**src/rtl/mux_scanner.sv**
```systemverilog
// ---------------------------------------------------------------------------
// mux_scanner
//
// Purpose:
//    Walks a downstream 4:1 structural multiplexer through its four select
//    values. Each address is held for SETTLE_CYCLES clocks so the mux output
//    can settle before it is captured. The four captured bits are collected
//    in a shadow register and published together on 'sample', so a partially
//    finished scan is never visible to the consumer.
//
// Parameters:
//    SETTLE_CYCLES  clocks the address is held before capture (1..15)
//
// Ports:
//    clk       in   single clock, all state changes on the rising edge
//    reset     in   asynchronous, active-high reset
//    start     in   requests one scan; only looked at while idle
//    mux_out   in   output of the external 4:1 mux
//    address0  out  mux select LSB (registered)
//    address1  out  mux select MSB (registered)
//    sample    out  last completed scan, bit i = mux_out seen at address i
//    busy      out  high while a scan is in progress
//    done      out  one-cycle pulse when 'sample' is updated
//
// Configuration:
//    MUX_SCAN_CONTINUOUS_EN  when defined, a finished scan immediately starts
//                            the next one at address 0 (busy stays high and
//                            done still pulses once per scan) until reset.
// ---------------------------------------------------------------------------
module mux_scanner #(
   parameter int SETTLE_CYCLES = 2
) (
   input  logic       clk,
   input  logic       reset,
   input  logic       start,
   input  logic       mux_out,
   output logic       address0,
   output logic       address1,
   output logic [3:0] sample,
   output logic       busy,
   output logic       done
);

   // Reject settle values the 4-bit counter cannot represent.
   if (SETTLE_CYCLES < 1 || SETTLE_CYCLES > 15) begin : g_bad_settle
      $error("mux_scanner: SETTLE_CYCLES must be in 1..15");
   end

   typedef enum logic [1:0] {
      IDLE    = 2'd0,
      DRIVE   = 2'd1,
      CAPTURE = 2'd2
   } state_t;

   // The counter starts at zero on entry to DRIVE and counts each DRIVE edge,
   // so the edge that sees LASTCOUNT is the SETTLE_CYCLES-th one.
   localparam logic [3:0] LASTCOUNT = 4'(SETTLE_CYCLES - 1);

   state_t     state;
   logic [3:0] count;
   logic [1:0] addr;
   logic [2:0] shadow;

   // The select lines come straight from the address register so the mux
   // sees glitch-free, clock-aligned changes.
   assign address0 = addr[0];
   assign address1 = addr[1];

   // Scan sequencer. Every output is a register updated here; done defaults
   // low each edge so it can only ever be a single-cycle pulse. The channel-3
   // bit is taken straight from mux_out into 'sample' together with the
   // shadow bits, which is what makes the sample update atomic.
   always_ff @(posedge clk or posedge reset) begin
      if (reset) begin
         state  <= IDLE;
         count  <= 4'd0;
         addr   <= 2'd0;
         shadow <= 3'b000;
         sample <= 4'b0000;
         busy   <= 1'b0;
         done   <= 1'b0;
      end else begin
         done <= 1'b0;
         case (state)
            IDLE: begin
               if (start) begin
                  state <= DRIVE;
                  addr  <= 2'd0;
                  count <= 4'd0;
                  busy  <= 1'b1;
               end
            end

            DRIVE: begin
               count <= count + 4'd1;
               if (count == LASTCOUNT) begin
                  state <= CAPTURE;
               end
            end

            CAPTURE: begin
               count <= 4'd0;
               if (addr != 2'd3) begin
                  shadow[addr] <= mux_out;
                  addr         <= addr + 2'd1;
                  state        <= DRIVE;
               end else begin
                  sample <= {mux_out, shadow};
                  done   <= 1'b1;
                  addr   <= 2'd0;
`ifdef MUX_SCAN_CONTINUOUS_EN
                  state  <= DRIVE;
                  busy   <= 1'b1;
`else
                  state  <= IDLE;
                  busy   <= 1'b0;
`endif
               end
            end

            default: begin
               state <= IDLE;
               busy  <= 1'b0;
               addr  <= 2'd0;
               count <= 4'd0;
            end
         endcase
      end
   end

endmodule

```
**config.mk**
```make
export PLATFORM = ihp-sg13g2
export DESIGN_NAME = mux_scanner
export DESIGN_NICKNAME = d
export VERILOG_FILES = /design/src/rtl/mux_scanner.sv
export SDC_FILE = /design/constraint.sdc
export NUM_CORES = 1
export LEC_CHECK = 0
export BUFFER_PORTS_ARGS = -buffer_cell sg13g2_buf_4
export CORE_AREA = 35 35 98 101
export DETAILED_ROUTE_END_ITERATION = 8
export DIE_AREA = 0 0 133 136
export PLACE_DENSITY = 0.69
export SKIP_LAST_GASP = 1
export SYNTH_ARGS = -nofsm -noshare
export SYNTH_HDL_FRONTEND = slang
export SYNTH_SLANG_ARGS = --single-unit
export TNS_END_PERCENT = 50
```
**constraint.sdc**
```tcl
create_clock -name clk -period 1 [get_ports clk]
set_clock_uncertainty 0.2 [all_clocks]
set_input_delay 0.1 -clock clk [delete_from_list [all_inputs] [get_ports clk]]
set_output_delay 0.1 -clock clk [all_outputs]
set_load 0.01 [all_outputs]
```
==> results_dict.tcl <==
set metrics [dict create \
    cp.required_ns 0.88 \
    ios 12 \
    port_buffers 11 \
    synth.net_count 75 \
    cts_sinks 17 \
    drc 0 \
    dr_wl_metal4_um 26 \
    hp-class "input port to async pin" \
    avgViaCountPerCell 5.60 \
    fp.dieW_um 133 \
    cellLeakagePower_nw 137 \
    grt_max_degree 9 \
    slew_headroom 0.937 \
    clockBufferDepth 2 \
    syn_avg_cell_area_um2 19.6 \
    synthCells 71 \
    peakVddDrop_uv 5740 \
    r2r_start "state[0]" \
    cts_htree_levels 2 \
    ys.flop_type "dfrbpq_1" \
    rows 16 \
    power_frac_comb 0.258 \
    tightest_slew_ns 0.158 \
    min_period_ns 0.969 \
    n_tap_cell 0 \
    tns_ns 0 \
    rr_worst_depth 3 \
    drv_fanout 0 \
    power.share.clock 0.131 \
    die_h_um 136 \
    routed.top_layer "Metal4" \
    path_clk_slew_ns 0.06 \
    grt_overflow_total 0 \
    finalCritPeriodShare 0.969 \
    grt_pass1_vias 607 \
    synth_seq_cells 17 \
    cts_root_buffer "buf_2" \
    drive_above_1_share 0.262 \
    routabilityCongestion 0.475 \
    r2r-end "sample[1]" \
    yosysSeqAreaShare 0.599 \
    cp.arrival_ns 0.85 \
    cts_made_buffers 5 \
    first_pass_iters 4 \
    first_iter_violations 15 \
    multi_input_area_um2 521 \
    outcome "completed" \
    start_util 0.365 \
    ys_types 20 \
    hpwl_um 1840 \
    setup_viol 0 \
    critPathCaptureType "flip-flop" \
    insertedDiodeCount 0 \
    seq_area_um2 838 \
    reg2reg_slack_ns 0.03 \
    max_cap_violations 0 \
    metal3_length_um 1100 \
    wl_metal2_um 1240 \
    path_max_fanout 5 \
    grt_use_total 0.0196 \
    antenna_found_initial 0 \
    startpoint_type "flip-flop" \
    cts_tree "built" \
    grt_setup_unrepaired "true" \
    netlist_area_mm2 0.00139 \
    ys_warn_count 1 \
    wl_per_cell_um 23.0 \
    hold_ws_ns 0.0299 \
    clock_latency_ns 0.19 \
    nets 106 \
    core-area_mm2 0.00380 \
    power_density_mw_per_mm2 1170 \
    final_hold_viol_count 0 \
    max_freq_mhz 1030 \
    criticalPathCategory "flip-flop to flip-flop" \
    p_sw_w 0.000497 \
    vias 577 \
    p_int_w 0.00156 \
    nFillCells 226 \
    ant_nets 0 \
    dieArea_mm2 0.0181 \
    power_frac_seq 0.612 \
    area_growth_pct 26.5 \
    drv_slew 0 \
    grt_first_pass_wirelength_um 3840 \
    wl_um 2370 \
    p_sw_frac 0.242 \
]
==> cells in the final DEF, fill, tap and decap left out, types with 2 or more instances in the layout <==
| cell | netlist | layout |
|---|---|---|
| nor2_2 | 1 | 2 |
| nor3_1 | 2 | 2 |
| nor2b_1 | 3 | 3 |
| dfrbpq_2 | 0 | 3 |
| dfrbpq_1 | 17 | 14 |
| dlygate4sd3_1 | 0 | 2 |
| o21ai_1 | 7 | 7 |
| nand2_2 | 0 | 2 |
| nor2_1 | 3 | 2 |
| mux2_1 | 8 | 8 |
| a21oi_1 | 3 | 3 |
| buf_2 | 0 | 6 |
| or2_1 | 3 | 3 |
| nand2_1 | 5 | 3 |
| inv_1 | 6 | 9 |
| nand3_1 | 3 | 3 |
| nand2b_1 | 3 | 3 |
| buf_4 | 1 | 12 |
| buf_1 | 0 | 9 |
==> state kept, by name, indices dropped and copies added (netlist names) <==
name and flops:
count 4, sample 4, shadow 3, addr 2, state 2, busy 1
done 1
==> cells by family (layout without fill, tap and decap cells) <==
group                     count (synthesis)  count (layout)  share of synthesized area
muxes                                     8               8                      0.104
AOI/OAI and AO/OA                        12              12                     0.0835
buffers and inverters                     7              39                     0.0339
DFF                                      17              17                      0.599
and+or+nand+nor                          26              26                      0.168
xor gates and xnor gates                  1               1                     0.0104
==> metrics by stage <==
stage,cells,util,cell area (um2),worst slack (ns),power [W]
CTS,101,0.454,1730,0.00382,0.00203
floorplan,71,-,1390,0.0232,0.00158
global placement,91,0.428,1630,0.0451,0.00174
detailed placement,91,0.428,1630,0.0245,0.00176
finish,103,0.462,1760,0.0307,0.00205
global route,103,0.462,1760,-0.0151,0.00216
==> worst max-delay path: stages, from the launching register on <==
cell	delay, ns
dfrbpq_2	0.20
nand2b_2	0.13
nor2_2	0.14
mux2_1	0.19
==> power by group through the flow <==
stage                     clock (W)  sequential [W]  combinational (W)
after floorplan                   0         0.00127           0.000318
after global placement            0         0.00126           0.000484
after detailed placement          0         0.00126           0.000499
after CTS                  0.000276         0.00124           0.000510
after global routing       0.000306         0.00127           0.000591
final                      0.000268         0.00126           0.000529
==> layer usage <==
layer   track usage  vias up
Metal1            -      316
Metal2       0.0461      251
Metal3       0.0336       10
Metal4            0        0
Metal5            0        -
==> synth_stat cells, drive strengths merged (2+ instances only) <==
cell type | count | area, um2
or2 | 3 | 27.2
inv | 6 | 32.7
nor3 | 2 | 18.1
nor2b | 3 | 27.2
a21oi | 3 | 27.2
dfrbpq | 17 | 833
nand3 | 3 | 27.2
nand2 | 5 | 36.3
nor2 | 4 | 32.7
nand2b | 4 | 41.7
o21ai | 7 | 63.5
mux2 | 8 | 145
==> repair_timing <==
action                                  in CTS  in global routing
hold endpoints to repair                    10                  0
gates resized for setup                      1                  6
hold buffers                                 2                  0
pin swaps                                    0                  1
endpoints found under the setup margin       1                  8
setup buffers                                0                  2
==> area by class of cell <==
cell class	count	share of cell area
repair buffers	25	0.173
clock inverters	3	0.00929
clock buffers	5	0.0258
multi-input cells	47	0.296
flip-flops and latches	17	0.477
inverters	6	0.0186
==> worst max path at each step <==
stage                 to  slack [ns]      from  cells past startpoint
2_1_floorplan  sample[0]        0.02   addr[0]                      3
3_3_place_gp   sample[0]        0.05   addr[0]                      3
3_5_place_dp    count[3]        0.02  state[0]                      4
4_1_cts         count[3]       0.004  state[0]                      4
5_1_grt        sample[1]       -0.02  state[0]                      3
6_report       sample[1]        0.03  state[0]                      3
No activity file was read; power rests on OpenSTA's default activity.
